Note: the PDK is modified. The flow below ran on IHP SG13G2 with a modified .lib file, in which the cells' delays, pin capacitances and power were randomly rescaled. The results are therefore not those of the original IHP SG13G2. The other PDK files (.lef, .gds, wire RC) are unchanged.

<file path="src/rtl/batamateur_seq_controller_if.sv">
// Control bus between the BatAmateur sequencer and its datapath.
// The master side is the sequencer: it reads IR/ALU flags/RAM ready and drives every strobe.
// The slave side is the datapath, which owns IR, ALU flags and RAM ready.
interface batamateur_seq_controller_if #(
    parameter int NREGS = 8,
    parameter int OP_W  = 5
);
    logic [15:0]      INSTR;
    logic [7:0]       ALU_REG;
    logic             MEM_READY;
    logic             PC_INC;
    logic             PC_RW;
    logic             PC_EN;
    logic             MAR_LOAD;
    logic             MAR_EN;
    logic             RAM_RW;
    logic             RAM_EN;
    logic             IR_LOAD;
    logic             IR_EN;
    logic [NREGS-1:0] REGS_INC;
    logic [NREGS-1:0] REGS_RW;
    logic [NREGS-1:0] REGS_EN;
    logic             ALU_EN;
    logic [OP_W-1:0]  ALU_OP;
    logic             HALTED;
    logic [2:0]       UOP;

    modport master (
        input  INSTR, ALU_REG, MEM_READY,
        output PC_INC, PC_RW, PC_EN, MAR_LOAD, MAR_EN, RAM_RW, RAM_EN,
               IR_LOAD, IR_EN, REGS_INC, REGS_RW, REGS_EN, ALU_EN, ALU_OP,
               HALTED, UOP
    );

    modport slave (
        output INSTR, ALU_REG, MEM_READY,
        input  PC_INC, PC_RW, PC_EN, MAR_LOAD, MAR_EN, RAM_RW, RAM_EN,
               IR_LOAD, IR_EN, REGS_INC, REGS_RW, REGS_EN, ALU_EN, ALU_OP,
               HALTED, UOP
    );
endinterface

</file>
<file path="src/rtl/batamateur_seq_controller.sv">
// BatAmateur instruction sequencer: decodes IR and drives PC/MAR/RAM/IR/register/ALU strobes.
// Optional single-step mode: define BATAMATEUR_STEP_EN to add STEP_i; each STEP_i pulse
// releases exactly one instruction from the pre-fetch hold.
//
// state   | code | meaning
// FETCH   | 0    | PC onto bus, load MAR
// DECODE  | 1    | RAM word into IR, PC increment (waits on MEM_READY)
// EX0     | 2    | first execute step / register group ops
// EX1     | 3    | second execute step (operand B, jump target, direct transfer)
// EX2     | 4    | ALU result write-back or indirect transfer
// IDLE    | 6    | pre-fetch hold, single-step build only
// HALT    | 7    | stopped until reset
module batamateur_seq_controller #(
    parameter int NREGS    = 8,
    parameter int OP_W     = 5,
    parameter int FLAG_BIT = 0
) (
    input  logic CLK_i,
    input  logic RST_i,
`ifdef BATAMATEUR_STEP_EN
    input  logic STEP_i,
`endif
    batamateur_seq_controller_if.master bus
);

    typedef enum logic [2:0] {
        S_FETCH  = 3'd0,
        S_DECODE = 3'd1,
        S_EX0    = 3'd2,
        S_EX1    = 3'd3,
        S_EX2    = 3'd4,
        S_IDLE   = 3'd6,
        S_HALT   = 3'd7
    } state_t;

`ifdef BATAMATEUR_STEP_EN
    localparam state_t S_DONE = S_IDLE;
`else
    localparam state_t S_DONE = S_FETCH;
`endif

    state_t state_q, state_d;

    logic             pc_inc, pc_rw, pc_en, mar_load, mar_en;
    logic             ram_rw, ram_en, ir_load, ir_en, alu_en, halted;
    logic [NREGS-1:0] regs_inc, regs_rw, regs_en;
    logic [OP_W-1:0]  alu_op;

    // One-hot register select; indices beyond the register file select nothing.
    function automatic logic [NREGS-1:0] reg_sel(input logic [2:0] idx);
        logic [NREGS-1:0] v;
        v = '0;
        for (int i = 0; i < NREGS; i++) begin
            v[i] = (idx == 3'(i));
        end
        return v;
    endfunction

    logic [2:0] r1, r2;
    logic [4:0] grp_op;
    logic       is_reg_grp, is_nop, is_jmp_dir, is_jmp_ind, is_ldst;
    logic       is_mov, is_inc, is_halt;
    logic       flag, taken, is_store, is_ind_ls;
    logic [NREGS-1:0] acc_sel, dst_sel;
    logic       unused_alu_reg;

    assign r1         = bus.INSTR[5:3];
    assign r2         = bus.INSTR[2:0];
    assign grp_op     = bus.INSTR[11:7];
    assign is_reg_grp = (bus.INSTR[15:12] == 4'b0111);
    assign is_nop     = (bus.INSTR[15:12] == 4'b1111);
    assign is_jmp_dir = (bus.INSTR[15:14] == 2'b01) && !is_reg_grp;
    assign is_jmp_ind = (bus.INSTR[15:14] == 2'b11) && !is_nop;
    assign is_ldst    = !bus.INSTR[14];
    assign is_mov     = (grp_op == 5'b11111);
    assign is_inc     = (grp_op == 5'b11110);
    assign is_halt    = (grp_op == 5'b11101);
    assign flag       = bus.ALU_REG[FLAG_BIT];
    assign taken      = (bus.INSTR[13:12] == 2'b00) ||
                        (bus.INSTR[13:12] == 2'b01 && !flag) ||
                        (bus.INSTR[13:12] == 2'b10 && flag);
    assign is_store   = bus.INSTR[13];
    assign is_ind_ls  = bus.INSTR[15];
    assign acc_sel    = bus.INSTR[12] ? reg_sel(3'd1) : reg_sel(3'd0);
    assign dst_sel    = bus.INSTR[6]  ? reg_sel(3'd0) : reg_sel(3'd1);
    assign unused_alu_reg = ^bus.ALU_REG;

    // Next-state and strobe decode; reset forces every strobe to its idle value.
    always_comb begin
        state_d  = state_q;
        pc_inc   = 1'b0;
        pc_rw    = 1'b1;
        pc_en    = 1'b0;
        mar_load = 1'b0;
        mar_en   = 1'b1;
        ram_rw   = 1'b1;
        ram_en   = 1'b0;
        ir_load  = 1'b0;
        ir_en    = 1'b0;
        regs_inc = '0;
        regs_rw  = '1;
        regs_en  = '0;
        alu_en   = 1'b0;
        alu_op   = '0;
        halted   = 1'b0;
        if (!RST_i) begin
            case (state_q)
                S_FETCH: begin
                    pc_en    = 1'b1;
                    mar_load = 1'b1;
                    state_d  = S_DECODE;
                end
                S_DECODE: begin
                    ram_en  = 1'b1;
                    ir_load = 1'b1;
                    pc_rw   = 1'b0;
                    if (bus.MEM_READY) begin
                        pc_inc  = 1'b1;
                        state_d = S_EX0;
                    end
                end
                S_EX0: begin
                    if (is_reg_grp) begin
                        if (is_mov) begin
                            regs_en = reg_sel(r1) | reg_sel(r2);
                            regs_rw = ~reg_sel(r1);
                            state_d = S_DONE;
                        end else if (is_inc) begin
                            regs_inc = reg_sel(r1);
                            regs_rw  = ~reg_sel(r1);
                            state_d  = S_DONE;
                        end else if (is_halt) begin
                            state_d = S_HALT;
                        end else begin
                            if (r1 != 3'd0) begin
                                regs_en = reg_sel(3'd0) | reg_sel(r1);
                                regs_rw = ~reg_sel(3'd0);
                            end
                            state_d = S_EX1;
                        end
                    end else if (is_nop) begin
                        state_d = S_DONE;
                    end else if (is_jmp_dir) begin
                        if (taken) begin
                            ir_en = 1'b1;
                            pc_en = 1'b1;
                            pc_rw = 1'b0;
                        end else begin
                            pc_inc = 1'b1;
                        end
                        state_d = S_DONE;
                    end else begin
                        // indirect jump and load/store both start by moving the IR address into MAR
                        ir_en    = 1'b1;
                        mar_load = 1'b1;
                        state_d  = S_EX1;
                    end
                end
                S_EX1: begin
                    if (is_reg_grp) begin
                        if (r2 != 3'd1) begin
                            regs_en = reg_sel(3'd1) | reg_sel(r2);
                            regs_rw = ~reg_sel(3'd1);
                        end
                        state_d = S_EX2;
                    end else if (is_jmp_ind) begin
                        if (taken) begin
                            ram_en  = 1'b1;
                            pc_en   = 1'b1;
                            pc_rw   = 1'b0;
                            state_d = bus.MEM_READY ? S_DONE : S_EX1;
                        end else begin
                            pc_inc  = 1'b1;
                            state_d = S_DONE;
                        end
                    end else if (is_ldst && is_ind_ls) begin
                        ram_en   = 1'b1;
                        mar_load = 1'b1;
                        state_d  = bus.MEM_READY ? S_EX2 : S_EX1;
                    end else if (is_ldst) begin
                        ram_en  = 1'b1;
                        ram_rw  = !is_store;
                        regs_en = acc_sel;
                        if (!is_store) regs_rw = ~acc_sel;
                        state_d = bus.MEM_READY ? S_DONE : S_EX1;
                    end else begin
                        state_d = S_DONE;
                    end
                end
                S_EX2: begin
                    if (is_reg_grp) begin
                        alu_en  = 1'b1;
                        alu_op  = bus.INSTR[6+OP_W:7];
                        regs_en = dst_sel;
                        regs_rw = ~dst_sel;
                        state_d = S_DONE;
                    end else if (is_ldst && is_ind_ls) begin
                        ram_en  = 1'b1;
                        ram_rw  = !is_store;
                        regs_en = acc_sel;
                        if (!is_store) regs_rw = ~acc_sel;
                        state_d = bus.MEM_READY ? S_DONE : S_EX2;
                    end else begin
                        state_d = S_DONE;
                    end
                end
`ifdef BATAMATEUR_STEP_EN
                S_IDLE: begin
                    if (STEP_i) state_d = S_FETCH;
                end
`endif
                S_HALT: begin
                    halted  = 1'b1;
                    state_d = S_HALT;
                end
                default: begin
                    mar_en  = 1'b0;
                    state_d = S_FETCH;
                end
            endcase
        end
    end

    // State register with synchronous reset into the pre-fetch point.
    always_ff @(posedge CLK_i) begin
        if (RST_i) state_q <= S_DONE;
        else       state_q <= state_d;
    end

    assign bus.PC_INC   = pc_inc;
    assign bus.PC_RW    = pc_rw;
    assign bus.PC_EN    = pc_en;
    assign bus.MAR_LOAD = mar_load;
    assign bus.MAR_EN   = mar_en;
    assign bus.RAM_RW   = ram_rw;
    assign bus.RAM_EN   = ram_en;
    assign bus.IR_LOAD  = ir_load;
    assign bus.IR_EN    = ir_en;
    assign bus.REGS_INC = regs_inc;
    assign bus.REGS_RW  = regs_rw;
    assign bus.REGS_EN  = regs_en;
    assign bus.ALU_EN   = alu_en;
    assign bus.ALU_OP   = alu_op;
    assign bus.HALTED   = halted;
    assign bus.UOP      = state_q;

endmodule

</file>
<file path="src/flat_wrapper.sv">
// flat-port wrapper written by rule: the top's interface ports become plain ports
module batamateur_seq_controller_flat 
#(
    parameter int NREGS    = 8,
    parameter int OP_W     = 5,
    parameter int FLAG_BIT = 0
)
  (CLK_i, RST_i, bus_INSTR, bus_ALU_REG, bus_MEM_READY, bus_PC_INC, bus_PC_RW, bus_PC_EN, bus_MAR_LOAD, bus_MAR_EN, bus_RAM_RW, bus_RAM_EN, bus_IR_LOAD, bus_IR_EN, bus_REGS_INC, bus_REGS_RW, bus_REGS_EN, bus_ALU_EN, bus_ALU_OP, bus_HALTED, bus_UOP);
  batamateur_seq_controller_if #(.NREGS(NREGS), .OP_W(OP_W)) bus_i ();
  input  logic CLK_i;
  input  logic RST_i;
  input wire logic [$bits(bus_i.INSTR)-1:0] bus_INSTR;
  input wire logic [$bits(bus_i.ALU_REG)-1:0] bus_ALU_REG;
  input wire logic [$bits(bus_i.MEM_READY)-1:0] bus_MEM_READY;
  output wire logic [$bits(bus_i.PC_INC)-1:0] bus_PC_INC;
  output wire logic [$bits(bus_i.PC_RW)-1:0] bus_PC_RW;
  output wire logic [$bits(bus_i.PC_EN)-1:0] bus_PC_EN;
  output wire logic [$bits(bus_i.MAR_LOAD)-1:0] bus_MAR_LOAD;
  output wire logic [$bits(bus_i.MAR_EN)-1:0] bus_MAR_EN;
  output wire logic [$bits(bus_i.RAM_RW)-1:0] bus_RAM_RW;
  output wire logic [$bits(bus_i.RAM_EN)-1:0] bus_RAM_EN;
  output wire logic [$bits(bus_i.IR_LOAD)-1:0] bus_IR_LOAD;
  output wire logic [$bits(bus_i.IR_EN)-1:0] bus_IR_EN;
  output wire logic [$bits(bus_i.REGS_INC)-1:0] bus_REGS_INC;
  output wire logic [$bits(bus_i.REGS_RW)-1:0] bus_REGS_RW;
  output wire logic [$bits(bus_i.REGS_EN)-1:0] bus_REGS_EN;
  output wire logic [$bits(bus_i.ALU_EN)-1:0] bus_ALU_EN;
  output wire logic [$bits(bus_i.ALU_OP)-1:0] bus_ALU_OP;
  output wire logic [$bits(bus_i.HALTED)-1:0] bus_HALTED;
  output wire logic [$bits(bus_i.UOP)-1:0] bus_UOP;
  assign bus_i.INSTR = bus_INSTR;
  assign bus_i.ALU_REG = bus_ALU_REG;
  assign bus_i.MEM_READY = bus_MEM_READY;
  assign bus_PC_INC = bus_i.PC_INC;
  assign bus_PC_RW = bus_i.PC_RW;
  assign bus_PC_EN = bus_i.PC_EN;
  assign bus_MAR_LOAD = bus_i.MAR_LOAD;
  assign bus_MAR_EN = bus_i.MAR_EN;
  assign bus_RAM_RW = bus_i.RAM_RW;
  assign bus_RAM_EN = bus_i.RAM_EN;
  assign bus_IR_LOAD = bus_i.IR_LOAD;
  assign bus_IR_EN = bus_i.IR_EN;
  assign bus_REGS_INC = bus_i.REGS_INC;
  assign bus_REGS_RW = bus_i.REGS_RW;
  assign bus_REGS_EN = bus_i.REGS_EN;
  assign bus_ALU_EN = bus_i.ALU_EN;
  assign bus_ALU_OP = bus_i.ALU_OP;
  assign bus_HALTED = bus_i.HALTED;
  assign bus_UOP = bus_i.UOP;
  batamateur_seq_controller #(.NREGS(NREGS), .OP_W(OP_W), .FLAG_BIT(FLAG_BIT)) u_core (.CLK_i(CLK_i), .RST_i(RST_i), .bus(bus_i));
endmodule
</file>
<file path="config.mk">
export PLATFORM = ihp-sg13g2
export DESIGN_NAME = batamateur_seq_controller_flat
export DESIGN_NICKNAME = d
export VERILOG_FILES = /design/src/rtl/batamateur_seq_controller_if.sv /design/src/rtl/batamateur_seq_controller.sv /design/src/flat_wrapper.sv
export SDC_FILE = /design/constraint.sdc
export NUM_CORES = 1
export LEC_CHECK = 0
export ABC_CLOCK_PERIOD_IN_PS = 2100
export BUFFER_PORTS_ARGS = -buffer_cell sg13g2_buf_2
export CAP_MARGIN = 20
export CORE_UTILIZATION = 29
export CTS_CLUSTER_SIZE = 8
export DETAILED_ROUTE_END_ITERATION = 10
export GPL_TIMING_DRIVEN = 0
export LIB_FILES = /design/modified/sg13g2_stdcell_typ_1p20V_25C.lib
export PLACE_DENSITY = 0.52
export SYNTH_ARGS = -nofsm -noshare
export SYNTH_HDL_FRONTEND = slang
export SYNTH_SLANG_ARGS = --single-unit
</file>
<file path="constraint.sdc">
create_clock -name CLK_i -period 2.1 [get_ports CLK_i]
set_input_delay 0.105 -clock CLK_i [delete_from_list [all_inputs] [get_ports CLK_i]]
set_output_delay 0.105 -clock CLK_i [all_outputs]
set_load 0.005 [all_outputs]
</file>
<file path="ihp-sg13g2_excerpts/config.mk">
# Excerpt of ihp-sg13g2/config.mk
# The design's config.mk overrides what is set with ?=.
export DONT_USE_CELLS += \
sg13g2_lgcp_1 \
sg13g2_sighold \
sg13g2_slgcp_1 \
sg13g2_dfrbp_2
export CORE_MARGIN ?= 17.5
export PLACE_DENSITY ?= 0.65
export MIN_ROUTING_LAYER    ?= Metal2
export MAX_ROUTING_LAYER    ?= Metal5
</file>
<file path="ihp-sg13g2_excerpts/tech.lef">
# Excerpt of ihp-sg13g2/lef/sg13g2_tech.lef
LAYER Metal1
  TYPE ROUTING ;
  DIRECTION HORIZONTAL ;
  PITCH 0.42 ;
  WIDTH 0.16 ;
END Metal1
LAYER Metal2
  TYPE ROUTING ;
  DIRECTION VERTICAL ;
  PITCH 0.48 ;
  WIDTH 0.20 ;
END Metal2
LAYER Metal3
  TYPE ROUTING ;
  DIRECTION HORIZONTAL ;
  PITCH 0.42 ;
  WIDTH 0.20 ;
END Metal3
LAYER Metal4
  TYPE ROUTING ;
  DIRECTION VERTICAL ;
  PITCH 0.48 ;
  WIDTH 0.20 ;
END Metal4
LAYER Metal5
  TYPE ROUTING ;
  DIRECTION HORIZONTAL ;
  PITCH 0.42 ;
  WIDTH 0.20 ;
END Metal5
# Excerpt of ihp-sg13g2/lef/sg13g2_stdcell.lef
SITE CoreSite
  CLASS CORE ;
  SIZE 0.48 BY 3.78 ;
END CoreSite
</file>
<file path="ihp-sg13g2_excerpts/setRC.tcl">
# Excerpt of ihp-sg13g2/setRC.tcl
# Resistance in kohm and capacitance in pF, per um of wire. Final timing uses extracted values instead.
set_layer_rc -layer Metal2 -resistance 2.53519E-03 -capacitance 1.69121E-04
set_layer_rc -layer Metal3 -resistance 1.54329E-03 -capacitance 1.82832E-04
set_layer_rc -layer Metal4 -resistance 6.31424E-04 -capacitance 1.66454E-04
set_layer_rc -layer Metal5 -resistance 6.84051E-04 -capacitance 8.57431E-05
set_wire_rc -signal -resistance 2.07259E-03 -capacitance 1.73072E-04
set_wire_rc -clock -resistance 2.48603E-03 -capacitance 1.44812E-04
</file>
<file path="ihp-sg13g2_excerpts/modified/cells.lib">
/* Modified .lib (not the original IHP SG13G2 values) */
/* An excerpt, not the whole library; the values are the modified ones that the flow read. Cells:
   for some kinds of gate, the type with the most total area after synthesis (run 1). Some cells of
   the worst setup path after layout (run 1) are included. Some of that path's arcs have their delay
   table, with only the index points near the path's slews and loads. Further tables are examples,
   with their first few index points only. Everything else is left out. */
/* /design/modified/sg13g2_stdcell_typ_1p20V_25C.lib (modified) */
library (sg13g2_stdcell_typ_1p20V_25C) {
  delay_model : table_lookup;
  capacitive_load_unit (1,pf);
  leakage_power_unit : "1pW";
  time_unit : "1ns";
  voltage_unit : "1V";
  nom_voltage : 1.2;
  power_lut_template (POWER_7x7ds1) {
    variable_1 : input_transition_time;
    variable_2 : total_output_net_capacitance;
  }
  lu_table_template (TIMING_DELAY_7x7ds1) {
    variable_1 : input_net_transition;
    variable_2 : total_output_net_capacitance;
  }
  cell (sg13g2_a21oi_1) {
    area : 9.072;
    cell_leakage_power : 57.2385;
    pin (Y) {
      direction : "output";
      function : "!((A1*A2)+B1)";
      max_capacitance : 0.3;
      timing () {
        related_pin : "A1";
        timing_sense : negative_unate;
        timing_type : combinational;
        cell_rise (TIMING_DELAY_7x7ds1) {
          index_1 ("0.0186, 0.0966");
          index_2 ("0.001, 0.0234");
          values ( \
            "0.0469102, 0.178703", \
            "0.0726478, 0.211162" \
          );
        }
      }
    }
    pin (A1) {
      direction : "input";
      capacitance : 0.00289336;
      rise_capacitance : 0.00286648;
      fall_capacitance : 0.00292024;
    }
    pin (A2) {
      direction : "input";
      capacitance : 0.00292751;
      rise_capacitance : 0.00297199;
      fall_capacitance : 0.00288303;
    }
    pin (B1) {
      direction : "input";
      capacitance : 0.00276316;
      rise_capacitance : 0.00283085;
      fall_capacitance : 0.00269548;
    }
  }
  cell (sg13g2_and2_1) {
    area : 9.072;
    cell_leakage_power : 60.5484;
    pin (X) {
      direction : "output";
      function : "(A*B)";
      max_capacitance : 0.3;
      timing () {
        related_pin : "A";
        timing_sense : positive_unate;
        timing_type : combinational;
        cell_rise (TIMING_DELAY_7x7ds1) {
          index_1 ("0.0186, 0.0966, 0.174");
          index_2 ("0.001, 0.0234, 0.039");
          values ( \
            "0.0609937, 0.124275, 0.164482", \
            "0.0906082, 0.154785, 0.194922", \
            "0.110042, 0.174979, 0.215324" \
          );
        }
      }
    }
    pin (A) {
      direction : "input";
      capacitance : 0.00254256;
      rise_capacitance : 0.00254437;
      fall_capacitance : 0.00254074;
    }
    pin (B) {
      direction : "input";
      capacitance : 0.00253612;
      rise_capacitance : 0.0025895;
      fall_capacitance : 0.00248274;
    }
  }
  cell (sg13g2_buf_1) {
    area : 7.2576;
    cell_leakage_power : 41.9205;
    pin (X) {
      direction : "output";
      function : "A";
      max_capacitance : 0.3;
    }
    pin (A) {
      direction : "input";
      capacitance : 0.00158437;
      rise_capacitance : 0.00160491;
      fall_capacitance : 0.00156383;
    }
  }
  cell (sg13g2_buf_4) {
    area : 14.5152;
    pin (X) {
      direction : "output";
      function : "A";
      max_capacitance : 1.2;
      timing () {
        related_pin : "A";
        timing_sense : positive_unate;
        timing_type : combinational;
        cell_fall (TIMING_DELAY_7x7ds1) {
          index_1 ("0.0186, 0.0966");
          index_2 ("0.001, 0.0936, 0.156");
          values ( \
            "0.0505801, 0.102583, 0.131268", \
            "0.0808745, 0.133695, 0.162506" \
          );
        }
      }
    }
    pin (A) {
      direction : "input";
      capacitance : 0.00259151;
      rise_capacitance : 0.00270144;
      fall_capacitance : 0.00248158;
    }
  }
  cell (sg13g2_dfrbpq_1) {
    area : 48.9888;
    cell_leakage_power : 321.625;
    pin (Q) {
      direction : "output";
      function : "IQ";
      max_capacitance : 0.3;
      timing () {
        related_pin : "CLK";
        timing_sense : non_unate;
        timing_type : rising_edge;
        cell_fall (TIMING_DELAY_7x7ds1) {
          index_1 ("0.0186, 0.0966, 0.174");
          index_2 ("0.001, 0.0234");
          values ( \
            "0.115714, 0.156838", \
            "0.143921, 0.18514", \
            "0.162883, 0.20408" \
          );
        }
      }
    }
    pin (CLK) {
      direction : "input";
      capacitance : 0.00240962;
      rise_capacitance : 0.00258333;
      fall_capacitance : 0.00220696;
    }
    pin (D) {
      direction : "input";
      capacitance : 0.00123507;
      rise_capacitance : 0.00122629;
      fall_capacitance : 0.00124386;
    }
    pin (RESET_B) {
      direction : "input";
      capacitance : 0.00442539;
      rise_capacitance : 0.00443403;
      fall_capacitance : 0.00441819;
    }
    ff (IQ,IQN) {
      clear : "RESET_B'";
      clocked_on : "CLK";
      next_state : "D";
    }
  }
  cell (sg13g2_inv_1) {
    area : 5.4432;
    cell_leakage_power : 25.2013;
    pin (Y) {
      direction : "output";
      function : "!(A)";
      max_capacitance : 0.3;
      timing () {
        related_pin : "A";
        timing_sense : negative_unate;
        timing_type : combinational;
        cell_rise (TIMING_DELAY_7x7ds1) {
          index_1 ("0.0186, 0.0966");
          index_2 ("0.001, 0.0234");
          values ( \
            "0.0213873, 0.0882928", \
            "0.0414267, 0.132474" \
          );
        }
      }
    }
    pin (A) {
      direction : "input";
      capacitance : 0.00298215;
      rise_capacitance : 0.00303597;
      fall_capacitance : 0.00292834;
    }
  }
  cell (sg13g2_mux2_1) {
    area : 18.144;
    cell_leakage_power : 120.706;
    pin (X) {
      direction : "output";
      function : "(!S*A0)+(S*A1)";
      max_capacitance : 0.3;
      timing () {
        related_pin : "A0";
        timing_sense : positive_unate;
        timing_type : combinational;
        cell_rise (TIMING_DELAY_7x7ds1) {
          index_1 ("0.0186, 0.0966");
          index_2 ("0.001, 0.0234");
          values ( \
            "0.0925374, 0.175255", \
            "0.134134, 0.217242" \
          );
        }
      }
    }
    pin (A0) {
      direction : "input";
      capacitance : 0.00211322;
      rise_capacitance : 0.00214549;
      fall_capacitance : 0.00208094;
    }
    pin (A1) {
      direction : "input";
      capacitance : 0.0021923;
      rise_capacitance : 0.00222444;
      fall_capacitance : 0.00216016;
    }
    pin (S) {
      direction : "input";
      capacitance : 0.00383824;
      rise_capacitance : 0.00387341;
      fall_capacitance : 0.00380306;
    }
  }
  cell (sg13g2_nand2b_1) {
    area : 9.072;
    cell_leakage_power : 47.5887;
    pin (Y) {
      direction : "output";
      function : "!(!A_N*B)";
      max_capacitance : 0.3;
      internal_power () {
        related_pin : "B";
        rise_power (POWER_7x7ds1) {
          index_1 ("0.0186, 0.0966, 0.174");
          index_2 ("0.001, 0.0234");
          values ( \
            "0.00305562, 0.00328462", \
            "0.00283925, 0.00308735", \
            "0.00303426, 0.0029971" \
          );
        }
      }
    }
    pin (A_N) {
      direction : "input";
      capacitance : 0.00192827;
      rise_capacitance : 0.00195401;
      fall_capacitance : 0.00190254;
    }
    pin (B) {
      direction : "input";
      capacitance : 0.00260182;
      rise_capacitance : 0.00270359;
      fall_capacitance : 0.00250005;
    }
  }
  cell (sg13g2_nand3b_1) {
    area : 12.7008;
    pin (Y) {
      direction : "output";
      function : "!(!A_N*B*C)";
      max_capacitance : 0.3;
      timing () {
        related_pin : "C";
        timing_sense : negative_unate;
        timing_type : combinational;
        cell_fall (TIMING_DELAY_7x7ds1) {
          index_1 ("0.0186, 0.0966, 0.174, 0.3294");
          index_2 ("0.001, 0.0234, 0.039");
          values ( \
            "0.0511995, 0.166864, 0.246097", \
            "0.0724384, 0.192908, 0.272566", \
            "0.0866405, 0.215074, 0.295769", \
            "0.106464, 0.253194, 0.33847" \
          );
        }
      }
    }
    pin (A_N) {
      direction : "input";
      capacitance : 0.0019114;
      rise_capacitance : 0.00193717;
      fall_capacitance : 0.00188563;
    }
    pin (B) {
      direction : "input";
      capacitance : 0.00255686;
      rise_capacitance : 0.00264776;
      fall_capacitance : 0.00246595;
    }
    pin (C) {
      direction : "input";
      capacitance : 0.00257126;
      rise_capacitance : 0.00267559;
      fall_capacitance : 0.00246694;
    }
  }
  cell (sg13g2_nor2_1) {
    area : 7.2576;
    cell_leakage_power : 44.7787;
    pin (Y) {
      direction : "output";
      function : "!(A+B)";
      max_capacitance : 0.3;
      internal_power () {
        related_pin : "B";
        rise_power (POWER_7x7ds1) {
          index_1 ("0.0186, 0.0966, 0.174");
          index_2 ("0.001, 0.0234, 0.039");
          values ( \
            "0.00364995, 0.00433264, 0.00433673", \
            "0.00351364, 0.00391876, 0.00397679", \
            "0.00376543, 0.00388261, 0.00391372" \
          );
        }
      }
    }
    pin (A) {
      direction : "input";
      capacitance : 0.00215888;
      rise_capacitance : 0.00213865;
      fall_capacitance : 0.00217912;
    }
    pin (B) {
      direction : "input";
      capacitance : 0.00207253;
      rise_capacitance : 0.00212487;
      fall_capacitance : 0.00202019;
    }
  }
  cell (sg13g2_nor2_2) {
    area : 10.8864;
    pin (Y) {
      direction : "output";
      function : "!(A+B)";
      max_capacitance : 0.3;
      timing () {
        related_pin : "B";
        timing_sense : negative_unate;
        timing_type : combinational;
        cell_rise (TIMING_DELAY_7x7ds1) {
          index_1 ("0.0186, 0.0966");
          index_2 ("0.001, 0.0234");
          values ( \
            "0.0385155, 0.123153", \
            "0.0639653, 0.16522" \
          );
        }
      }
    }
    pin (A) {
      direction : "input";
      capacitance : 0.00412036;
      rise_capacitance : 0.0040879;
      fall_capacitance : 0.00415282;
    }
    pin (B) {
      direction : "input";
      capacitance : 0.00397907;
      rise_capacitance : 0.0040833;
      fall_capacitance : 0.00387483;
    }
  }
  cell (sg13g2_o21ai_1) {
    area : 9.072;
    cell_leakage_power : 98.7792;
    pin (Y) {
      direction : "output";
      function : "!((A1+A2)*B1)";
      max_capacitance : 0.3;
      timing () {
        related_pin : "A2";
        timing_sense : negative_unate;
        timing_type : combinational;
        cell_rise (TIMING_DELAY_7x7ds1) {
          index_1 ("0.0186, 0.0966");
          index_2 ("0.001, 0.0234");
          values ( \
            "0.0760289, 0.281273", \
            "0.114267, 0.32759" \
          );
        }
      }
      internal_power () {
        related_pin : "B1";
        rise_power (POWER_7x7ds1) {
          index_1 ("0.0186, 0.0966, 0.174");
          index_2 ("0.001, 0.0234");
          values ( \
            "0.00271004, 0.00353186", \
            "0.00246462, 0.00315416", \
            "0.00270189, 0.00292268" \
          );
        }
      }
    }
    pin (A1) {
      direction : "input";
      capacitance : 0.00337155;
      rise_capacitance : 0.00346418;
      fall_capacitance : 0.00327892;
    }
    pin (A2) {
      direction : "input";
      capacitance : 0.0033406;
      rise_capacitance : 0.00352754;
      fall_capacitance : 0.00315366;
    }
    pin (B1) {
      direction : "input";
      capacitance : 0.00320963;
      rise_capacitance : 0.00329962;
      fall_capacitance : 0.00311964;
    }
  }
  cell (sg13g2_or2_1) {
    area : 9.072;
    pin (X) {
      direction : "output";
      function : "(A+B)";
      max_capacitance : 0.3;
      timing () {
        related_pin : "B";
        timing_sense : positive_unate;
        timing_type : combinational;
        cell_fall (TIMING_DELAY_7x7ds1) {
          index_1 ("0.174, 0.3294, 0.6408");
          index_2 ("0.001, 0.0234, 0.039");
          values ( \
            "0.127987, 0.189102, 0.222238", \
            "0.158078, 0.22194, 0.255278", \
            "0.199509, 0.269507, 0.30386" \
          );
        }
      }
    }
    pin (A) {
      direction : "input";
      capacitance : 0.00182687;
      rise_capacitance : 0.00181988;
      fall_capacitance : 0.00183386;
    }
    pin (B) {
      direction : "input";
      capacitance : 0.00169987;
      rise_capacitance : 0.00173823;
      fall_capacitance : 0.0016615;
    }
  }
  cell (sg13g2_or4_1) {
    area : 14.5152;
    cell_leakage_power : 55.849;
    pin (X) {
      direction : "output";
      function : "(A+B+C+D)";
      max_capacitance : 0.3;
    }
    pin (A) {
      direction : "input";
      capacitance : 0.00191501;
      rise_capacitance : 0.00192475;
      fall_capacitance : 0.00190526;
    }
    pin (B) {
      direction : "input";
      capacitance : 0.00184789;
      rise_capacitance : 0.00187387;
      fall_capacitance : 0.00182192;
    }
    pin (C) {
      direction : "input";
      capacitance : 0.00182365;
      rise_capacitance : 0.00186137;
      fall_capacitance : 0.00178593;
    }
    pin (D) {
      direction : "input";
      capacitance : 0.00176289;
      rise_capacitance : 0.00184006;
      fall_capacitance : 0.00168573;
    }
  }
  cell (sg13g2_tiehi) {
    area : 7.2576;
    cell_leakage_power : 25.5491;
    pin (L_HI) {
      direction : "output";
      function : "1";
    }
  }
  cell (sg13g2_xor2_1) {
    area : 14.5152;
    cell_leakage_power : 127.524;
    pin (X) {
      direction : "output";
      function : "(A^B)";
      max_capacitance : 0.3;
      timing () {
        related_pin : "A";
        timing_sense : non_unate;
        timing_type : combinational;
        cell_rise (TIMING_DELAY_7x7ds1) {
          index_1 ("0.0186, 0.0966");
          index_2 ("0.001, 0.0234, 0.039");
          values ( \
            "0.0663606, 0.215454, 0.317567", \
            "0.0986937, 0.252857, 0.355303" \
          );
        }
      }
    }
    pin (A) {
      direction : "input";
      capacitance : 0.00430895;
      rise_capacitance : 0.00436024;
      fall_capacitance : 0.00425766;
    }
    pin (B) {
      direction : "input";
      capacitance : 0.00385171;
      rise_capacitance : 0.00391258;
      fall_capacitance : 0.00379084;
    }
  }
}
</file>
# results with the modified .lib
# Word-level counts from Yosys, hierarchy flattened
# Index checks and enable logic that the tools add are counted.
totals:
  ff_bits: 3
  in_bits: 27
op_classes:
  eq_ne: 30
  mux: 118
  bitwise_logic: 4
  reduce_logical: 18
op_table:
  columns: ["cell", "n"]
  rows:
  - ["$mux W8", 30]
  - ["$mux W1", 56]
  - ["$pmux W8 S3", 2]
  - ["$mux W3", 15]
  - ["$eq A3 B3 Y1 const B", 10]
  - ["$not A8 Y8", 3]
  - ["$eq A3 B2 Y1 const B", 6]
  - ["$pmux W3 S6", 1]
  - ["$eq A5 B5 Y1 const B", 3]
  - ["$mux W5", 3]
  - ["$pmux W1 S3", 5]
  - ["$mux W2", 5]
  - ["$eq A3 B1 Y1 const B", 3]
  - ["$logic_not A3 Y1", 3]
  - ["$or A8 B8 Y8", 1]
  - ["$reduce_or A6 Y1", 1]
  - ["$logic_and A1 B1 Y1", 5]
  - ["$logic_not A1 Y1", 5]
  - ["$eq A2 B1 Y1 const B", 2]
  - ["$eq A2 B2 Y1 const B", 2]
  - ["$eq A4 B3 Y1 const B", 1]
  - ["$eq A4 B4 Y1 const B", 1]
  - ["$ne A3 B1 Y1 const B", 1]
  - ["$reduce_bool A3 Y1", 1]
  - ["other kinds (4)", 5]

# Logic depth before layout (Yosys ltp)
# Gate-level depths: netlist (run 1).
depth:
  depth_word: 10
  depth_mapped: 6

# Least setup slack after synthesis (run 1)
# No wires, ideal clock.
synth_path:
  path_type: "register to register"
  start: "register u_core.state_q[0] (netlist: u_core.bus.UOP[0])"
  end: "register u_core.state_q[2] (netlist: u_core.bus.UOP[2])"
  t_arrival_ns: 0.743
  required_time_ns: 1.997
  setup_slack_ns: 1.254
  stages_incl_launch_ff: 7
  n_path_buf: 1
  cell_sequence: "dfrbpq_1 -> buf_4 -> nand2b_1 -> nand2b_2 -> nor4_1 -> o21ai_1 -> a221oi_1"
synth_via:
  elab_chain_len: 2
  elab_cells_between_ends: 8
  classes_between: "6 x eq/ne; 1 x mux; 1 x reduce/logical"
synth_rtl:
  columns: ["element", "line", "source"]
  rows:
  - ["start, declared", "batamateur_seq_controller.sv:42", "state_t state_q, state_d;"]
  - ["start signal, assigned", "batamateur_seq_controller.sv:227", "else state_q <= state_d;"]
  - ["$eq A3 B3 Y1 (tied with other cells)", "batamateur_seq_controller.sv:107", "case (state_q)"]
  - ["$pmux W3 S6 / $ne A2 B2 Y1 (equally long branches)", null, null]
# Parallel ways exist; a longest one is shown, timed or not.
# A chain may end at the register's enable or synchronous reset.

# Worst setup path in the final report (run 1)
layout_path:
  start: "register u_core.state_q[0] (netlist: u_core.bus.UOP[0])"
  end: "output port bus_REGS_EN[4]"
layout_via:
  elab_chain_len: 3
  elab_cells_between_ends: 5
  classes_between: "3 x eq/ne; 2 x mux"
layout_rtl:
  columns: ["element", "line", "source"]
  rows:
  - ["$eq A3 B3 Y1 / $eq A3 B2 Y1 (equally long branches)", "batamateur_seq_controller.sv:107", null]
  - ["$pmux W8 S3 (*)", "batamateur_seq_controller.sv:107", null]
  - ["$mux W8 (*)", "batamateur_seq_controller.sv:106", "if (!RST_i) begin"]
  - ["end, declared", "flat_wrapper.sv:26", "output wire logic [$bits(bus_i.REGS_EN)-1:0] bus_REGS_EN;"]
# Every way passes the cells marked *; elsewhere a longest branch is shown, timed or not.

# The excerpt's cells in the synthesized netlist (run 1)
synth_cell_usage:
  columns: ["lib_cell", "n", "area_um2"]
  rows:
  - ["o21ai_1", 22, 199.6]
  - ["nor2_1", 22, 159.7]
  - ["nand2b_1", 17, 154.2]
  - ["dfrbpq_1", 3, 147.0]
  - ["a21oi_1", 12, 108.9]
  - ["and2_1", 12, 108.9]
  - ["nand3b_1", 5, 63.5]
  - ["buf_1", 7, 50.8]
  - ["inv_1", 8, 43.5]
  - ["or4_1", 3, 43.5]
  - ["xor2_1", 2, 29.0]
  - ["or2_1", 3, 27.2]
  - ["nor2_2", 2, 21.8]
  - ["mux2_1", 1, 18.1]
  - ["buf_4", 1, 14.5]
  - ["tiehi", 1, 7.3]
  - ["other types (19)", 82, 841.6]
  - ["total", 203, 2039.1]

# Cell delays on the worst setup path of the routed design (run 1)
# With extracted wires. A load is pins plus wire; the timer also models wire resistance, so a delay can differ from the table's value at that load.
layout_path_start:
  path_type: "register to output"
  launch_clk_at_ns: 0.1164
layout_arcs:
  columns: ["lib_cell", "pins", "edges", "input_wire_delay_ns", "input_slew_ns", "load_cap_pF", "cell_delay_ns"]
  rows:
  - ["dfrbpq_1", "CLK->Q", "rise->fall", 0.0000, 0.0203, 0.0058, 0.1250]
  - ["buf_4", "A->X", "fall->fall", 0.0000, 0.0203, 0.0075, 0.0549]
  - ["buf_1", "A->X", "fall->fall", 0.0001, 0.0170, 0.0380, 0.1131]
  - ["nand2b_1", "A_N->Y", "fall->fall", 0.0004, 0.0994, 0.0160, 0.1360]
  - ["nor2_2", "B->Y", "fall->rise", 0.0002, 0.0888, 0.0207, 0.1490]
  - ["nand3b_1", "C->Y", "rise->fall", 0.0003, 0.1348, 0.0221, 0.1963]
  - ["or2_1", "B->X", "fall->fall", 0.0002, 0.1761, 0.0066, 0.1437]
  - ["o21ai_1", "A2->Y", "fall->rise", 0.0000, 0.0374, 0.0022, 0.0967]
  - ["buf_2", "A->X", "rise->rise", 0.0000, 0.0812, 0.0114, 0.0828]
layout_capture:
  t_arrival_ns: 1.2154
  required_time_ns: 1.9950
  setup_slack_ns: 0.7796

# results with the modified .lib
==> summary.md, run 1 <==
| Metric | Value |
|---|---|
| Slowest-stage cell, CP | nand3b_1 |
| Max Slew Vio Count | 0 |
| Clock root buffer | buf_4 |
| Metal4 wire length | 100 microns |
| Max Clock Freq | 757.3 MHz |
| Total track usage | 5.983% |
| CTS max path bufs | 2 |
| Post-synth design cell area | 2039 sq um |
| # DRC | 0 |
| Max-Cap Viols | 0 |
| Final Skew | about 0.00012 ns |
| Number of I/O pins | 70 |
| RSZ-0062 raised after global routing | false |
| Std cell rows | 21 |
| Worst stage delay on the critical path | 0.20 ns |
| Synth top area cells | o21ai_1 (9.8%), nor2_1 (7.8%), nand2b_1 (7.6%) |
| #FFs+latches synth | 3 |
| Pin count of the biggest net entering global routing | 9 |
| CTS Hold Bufs | 0 |
| Min-Delay Path Class | input port to register |
| Critical path class | register to output port |
| Wirelength, routed | 6.330 mm |
| Max-fanout violation count | 0 |
| Ys flop type | dfrbpq_1 |
| Routed wl Metal3 | between 3 and 4 mm |
| First-pass GRT wire length | 10.03 mm |
| Die span in y | 118.9 microns |
| Starting Density | 30.76% |
| Worst vdd ir | around 0.0014 V |
| Crit path required time | 2.00 ns |
| Core area | between 6000 and 7000 sq um |
| Detail Placement HPWL | roughly 5.4 mm |
| Die area | 14130 sq um |
| Placed Instance Area | 2647 sq um |
| Most common cell after layout, fill and taps aside | buf_2 |
| Routed vias | approximately 1600 |
| Setup TNS Final | 0 ns |
| Post-CTS Resized | 0 |
| Status | finished, final reports clean |
| Post-synth top area share | around 9.8% |
| Synth unique cells | 35 |
| Gr ovfl total | 0 |
| WP buf/inv | 3 |
| Final setup violation count | 0 |
| # Post-CTS Setup Buffers | 0 |
| Fin nets | 304 |
| Total CTS buffers | 3 |
| Clk Latency, worst-skew pair | about 0.12 ns |
| 1st-iter DRT viols | 37 |
| Vias per cell | between 5 and 6 |
| Post-DR wirelength/cell | 22.93 microns |
| Ant diodes | 0 |
| Crit path cell chain | buf_4 -> buf_1 -> nand2b_1 -> nor2_2 -> nand3b_1 -> or2_1 -> o21ai_1 -> buf_2 |
| Dpl ws | 0.8570 ns |
| Routability Congestion | 0.5280 |
| Critical Path AT | between 1 and 1.5 ns |
| Detailed Routing Iterations Pass 1 | 4 |
| Wl on Metal2 | about 3.2 mm |
| Number of global-route vias before repair | 1689 |
| # Taps | 0 |
| YS warnings | 1 |
| Part of the Yosys area used for sequential elements | between 7 and 8% |
| Final Hold Fails | 0 |
| Layout area overhead | 32.65% |
| Filler instances | 467 |
| CTS tree | done |
| Max reg flops | 3 |
| Mapped Cells | 203 |
| Worst-margin pin slew | 0.2677 ns |
| Critical path launch point type | register |
| Share of layout cells above drive strength 1 | 28.26% |
| Initial antenna violation count | 0 |
| CTS H-tree depth | 1 |
| Post-route setup slack | 0.7796 ns |
| Synth area leader | o21ai_1 |
| Die Wd | 118.9 microns |
| Max-slew headroom | 89.33% |
| Commonest non-fill, non-tap cells in the layout | buf_2 (61), o21ai_1 (22), nor2_1 (22) |
| Port Buffers | 59 |
| Top delay family on crit path | simple AND/OR/NAND/NOR gates |
| Endpoint class of the critical path | output port |
| Finished Core Util | 40.80% |
| Crit-path max FO | 8 |
| Pleak | 111.6 nW |
| Synth Area per Inst | 10.05 sq um |
| Post-route cell area | 2705 sq um |
| Clock tree sinks | 3 |
| Post-layout min period | 1.320 ns |
| CTS clock-pin slew for the worst setup and hold paths | 0.02 ns |
| Share of the cycle needed by the critical path after routing | a little over three fifths |
| PwrDens | 126.0 nW/um^2 |
| Antenna Nets Post-Route | 0 |
## worst min-delay path, cell delays in order
cell and delay, ns:
buf_1 0.08, nand2_1 0.05, nand2b_1 0.05
## cell usage after synthesis (all sizes together), types with 4 or more instances
library cell / n
o21ai: 22
a21oi: 12
nor3: 10
nor4: 4
nand2: 16
a22oi: 7
nand3: 15
nor2: 24
a21o: 4
nand4: 5
nor2b: 11
nand2b: 18
and2: 12
inv: 9
buf: 11
nand3b: 5
## worst paths after layout
check / cells after the start / slack, ns / startpoint / endpoint
setup / recovery: 8 / 0.78 / u_core.bus.UOP[0]$_SDFFE_PP0P_ / bus_REGS_EN[4]
hold / removal: 3 / 0.20 / bus_MEM_READY / u_core.bus.UOP[1]$_SDFFE_PP0P_
setup reg to reg: 7 / 0.85 / u_core.bus.UOP[0]$_SDFFE_PP0P_ / u_core.bus.UOP[2]$_SDFFE_PP0P_
hold reg to reg: 3 / 0.38 / u_core.bus.UOP[0]$_SDFFE_PP0P_ / u_core.bus.UOP[0]$_SDFFE_PP0P_
## routing by layer
| layer | up-vias | global-route usage (%) | share of wire, % |
|---|---|---|---|
| Metal5 | - | 0 | 0 |
| Metal4 | 0 | 0 | 1.6 |
| Metal3 | 22 | 10.48 | 49 |
| Metal2 | 693 | 13.80 | 50 |
| Metal1 | 852 | - | - |
## cell type report
type                            instances  area, sq um  share of cell area [%]
Buffer                                 11        107.1                   3.957
Clock buffer                            4        58.06                   2.146
Inverter                                9        50.80                   1.878
Multi-Input combinational cell        179         1727                   63.85
Sequential cell                         3        147.0                   5.433
Tie cell                                3        21.77                  0.8048
Timing Repair Buffer                   67        593.3                   21.93
## cells by family (layout without fill, tap and decap cells)
kind of cell	count (synthesis)	count (layout)	synth area share (%)
other	1	3	0.3559
xor gates and xnor gates	2	2	1.424
buffers and inverters	20	91	7.741
muxes	1	1	0.8898
DFF	3	3	7.207
AOI/OAI and AO/OA	47	47	22.77
and+or+nand+nor	129	129	59.62
## power by group
part | switching [mW] | total (mW) | internal, mW
logic | 0.0719 | 0.142 | 0.0705
clock network | 0.0154 | 0.0774 | 0.0619
registers | 0.000874 | 0.121 | 0.120
## through the flow
stage	hold WS [ns]	power, mW	cells
final	0.1970	0.3409	276
after global routing	0.2289	0.3653	276
after CTS	0.2014	0.3436	276
after detailed placement	0.2792	0.2647	272
after global placement	0.2797	0.2626	264
after floorplan	0.2246	0.2141	205
Note: power is estimated with default switching activity, not from simulation.
==> run 2: changes to the inputs <==
Settings changed: ABC_CLOCK_PERIOD_IN_PS 2100 to 1200, PLACE_DENSITY 0.52 to 0.54.
Clock period 2.1 ns to 1.2 ns, I/O delays scaled along.
# results with the modified .lib
==> run 2 against run 1 <==
Effect of this change:
- total power up 85%
- sequential share of layout area shrank 0.32 points
- routed wire length rose by 4.8%
- die area is the same
- critical endpoint is now u_core.bus.UOP[2]$_SDFFE_PP0P_
- largest cell class unchanged
==> summary.md, run 2 (synthesized netlist as in run 1, its figures left out) <==
| Metric | Value |
|---|---|
| WP buf/inv | 3 (unchanged) |
| Gr ovfl total | 0 (unchanged) |
| Max-slew headroom | 90.78% (+1.5 points) |
| Most common cell after layout, fill and taps aside | buf_2 |
| First-pass GRT wire length | 10.08 mm (+0.51%) |
| Detail Placement HPWL | 5.487 mm (+1.9%) |
| Final setup violation count | 0 (unchanged) |
| Routability Congestion | 0.4716 (-11%) |
| # Taps | 0 (unchanged) |
| Clock tree sinks | 3 (unchanged) |
| Status | finished, final reports clean |
| Final Hold Fails | 0 (unchanged) |
| Post-layout min period | 1.145 ns |
| Top delay family on crit path | simple AND/OR/NAND/NOR gates |
| Crit path required time | 1.21 ns (-0.79 ns) |
| Total track usage | 6.093% (+0.11 points) |
| Port Buffers | 59 (unchanged) |
| Layout area overhead | 40.93% |
| Slowest-stage cell, CP | nor4_2 |
| WHS | 0.1536 ns (-0.04347 ns) |
| Number of global-route vias before repair | 1664 (-1.5%) |
| Core area | 6630 sq um (unchanged) |
| Pin count of the biggest net entering global routing | 9 (unchanged) |
| Dpl ws | -0.02698 ns (-0.8840 ns) |
| Max Clock Freq | 873.1 MHz |
| Starting Density | 30.76% (unchanged) |
| CTS tree | done |
| Max reg flops | 3 (unchanged) |
| Clk Latency, worst-skew pair | 0.12 ns (about the same) |
| Max-Cap Viols | 0 (unchanged) |
| Hold Crit Depth | 3 (unchanged) |
| Depth of the most critical reg-to-reg path | 8 (+1) |
| Wirelength, routed | 6.637 mm (+4.8%) |
| Clock root buffer | buf_4 |
| Std cell rows | 21 (unchanged) |
| Antenna Nets Post-Route | 0 (unchanged) |
| Number of I/O pins | 70 (unchanged) |
| Total CTS buffers | 3 (unchanged) |
| Worst stage delay on the critical path | 0.21 ns (about the same) |
| # DRC | 0 (unchanged) |
| Critical path launch point type | register |
| Finished Layout Cells | 290 (+5.1%) |
| Die span in y | 118.9 microns (unchanged) |
| Final Skew | 0.0007081 ns (+0.0005926 ns) |
| FF-to-FF End | u_core.bus.UOP[2]$_SDFFE_PP0P_ |
| Share of layout cells above drive strength 1 | 29.66% (+1.4 points) |
| Share of the cycle needed by the critical path after routing | 95.45% |
| PwrDens | 219.6 nW/um^2 (+74%) |
| Crit path cell chain | buf_4 -> buf_16 -> nand2b_2 -> nand2b_2 -> buf_2 -> nor4_2 -> o21ai_1 -> a221oi_1 |
| Reg2reg setup slack | 0.05 ns (-0.80 ns) |
| CTS clock-pin slew for the worst setup and hold paths | 0.02 ns (about the same) |
| Fin nets | 318 (+4.6%) |
| Crit-path max FO | 8 (unchanged) |
| 1st-iter DRT viols | 72 (+95%) |
| Endpoint class of the critical path | register |
| Initial antenna violation count | 0 (unchanged) |
| Post-route setup slack | 0.05465 ns (-0.7249 ns) |
| Post-DR wirelength/cell | 22.89 microns (-0.21%) |
| Max-fanout violation count | 0 (unchanged) |
| Ant diodes | 0 (unchanged) |
| Worst setup path startpoint | u_core.bus.UOP[0]$_SDFFE_PP0P_ |
| CTS H-tree depth | 1 (unchanged) |
| CTS max path bufs | 2 (unchanged) |
| Die area | 14130 sq um (unchanged) |
| Min-Delay Path Class | input port to register |
| Levels on crit path | 8 (unchanged) |
| Worst Setup EP | u_core.bus.UOP[2]$_SDFFE_PP0P_ |
| Reg2reg start | u_core.bus.UOP[0]$_SDFFE_PP0P_ |
| Routed vias | 1606 (+2.5%) |
| Critical Path AT | 1.16 ns (-0.06 ns) |
| Top cell by count, worst path | nand2b_2 |
| Detailed Routing Iterations Pass 1 | 4 (unchanged) |
| Setup TNS Final | 0 ns (unchanged) |
| Tot Pwr | 0.6311 mW (+85%) |
| Dpl cells | 272 (unchanged) |
| Max Slew Vio Count | 0 (unchanged) |
| Commonest non-fill, non-tap cells in the layout | buf_2 (63), buf_1 (26), o21ai_1 (22) |
| Vias per cell | 5.538 (-2.5%) |
| Pleak | 105.3 nW (-5.7%) |
| Worst-margin pin slew | 0.2313 ns (-0.03639 ns) |
| Worst vdd ir | 0.002246 V (+58%) |
| Critical path class | register to register |
| Die Wd | 118.9 microns (unchanged) |
## run 2: cell types whose count changed in the layout (fill, tap and decap cells not counted), sizes merged
cell  delta
buf     +14
## run 2: timing repair
action                                  in CTS  in global routing
setup buffers                                6                  8
resized for setup                            2                  9
pin swaps                                    2                  6
endpoints found under the setup margin       9                 24
hold buffers                                 0                  0
## run 2: worst min path at each step
stage                                         startpoint                             end  slack [ns]
final                                      bus_MEM_READY  u_core.bus.UOP[1]$_SDFFE_PP0P_        0.15
after global routing                       bus_MEM_READY  u_core.bus.UOP[1]$_SDFFE_PP0P_        0.19
after CTS                                  bus_MEM_READY  u_core.bus.UOP[1]$_SDFFE_PP0P_        0.16
after detailed placement  u_core.bus.UOP[1]$_SDFFE_PP0P_                      bus_UOP[1]        0.24
after global placement    u_core.bus.UOP[0]$_SDFFE_PP0P_                      bus_UOP[0]        0.23
after floorplan                             bus_INSTR[7]                   bus_ALU_OP[0]        0.17
## run 2: power breakdown
part	internal (mW)	switching, mW
clock	0.108	0.0298
sequential	0.210	0.00174
combinational	0.147	0.134
## run 2: per-stage QoR
step | area [sq um] | util, %
3_5_place_dp | 2647 | 39.93
4_1_cts | 2763 | 41.68
6_report | 2874 | 43.35
2_1_floorplan | 2054 | -
3_3_place_gp | 2589 | 39.05
5_1_grt | 2874 | 43.35
## run 2: worst min-delay path: cells and delay by family
kind	cells	cell delay, ns
buffers and inverters	1	0.09
and+or+nand+nor	2	0.09
## run 2: layer usage
metal / wire length (microns) / vias up / GRT usage, % / share of wire (%)
Metal5: 0 / - / 0 / 0
Metal4: 61 / 0 / 0 / 0.92
Metal3: 2880 / 22 / 9.770 / 43
Metal2: 3694 / 702 / 15.25 / 56
Metal1: - / 882 / - / -
## run 2: final cells by class
type	count	area, sq um
Sequential cell	3	147.0
Inverter	9	52.62
Multi-Input combinational cell	179	1751
Clock buffer	4	58.06
Buffer	11	107.1
Fill cell	486	3756
Timing Repair Buffer	81	736.6
Tie cell	3	21.77
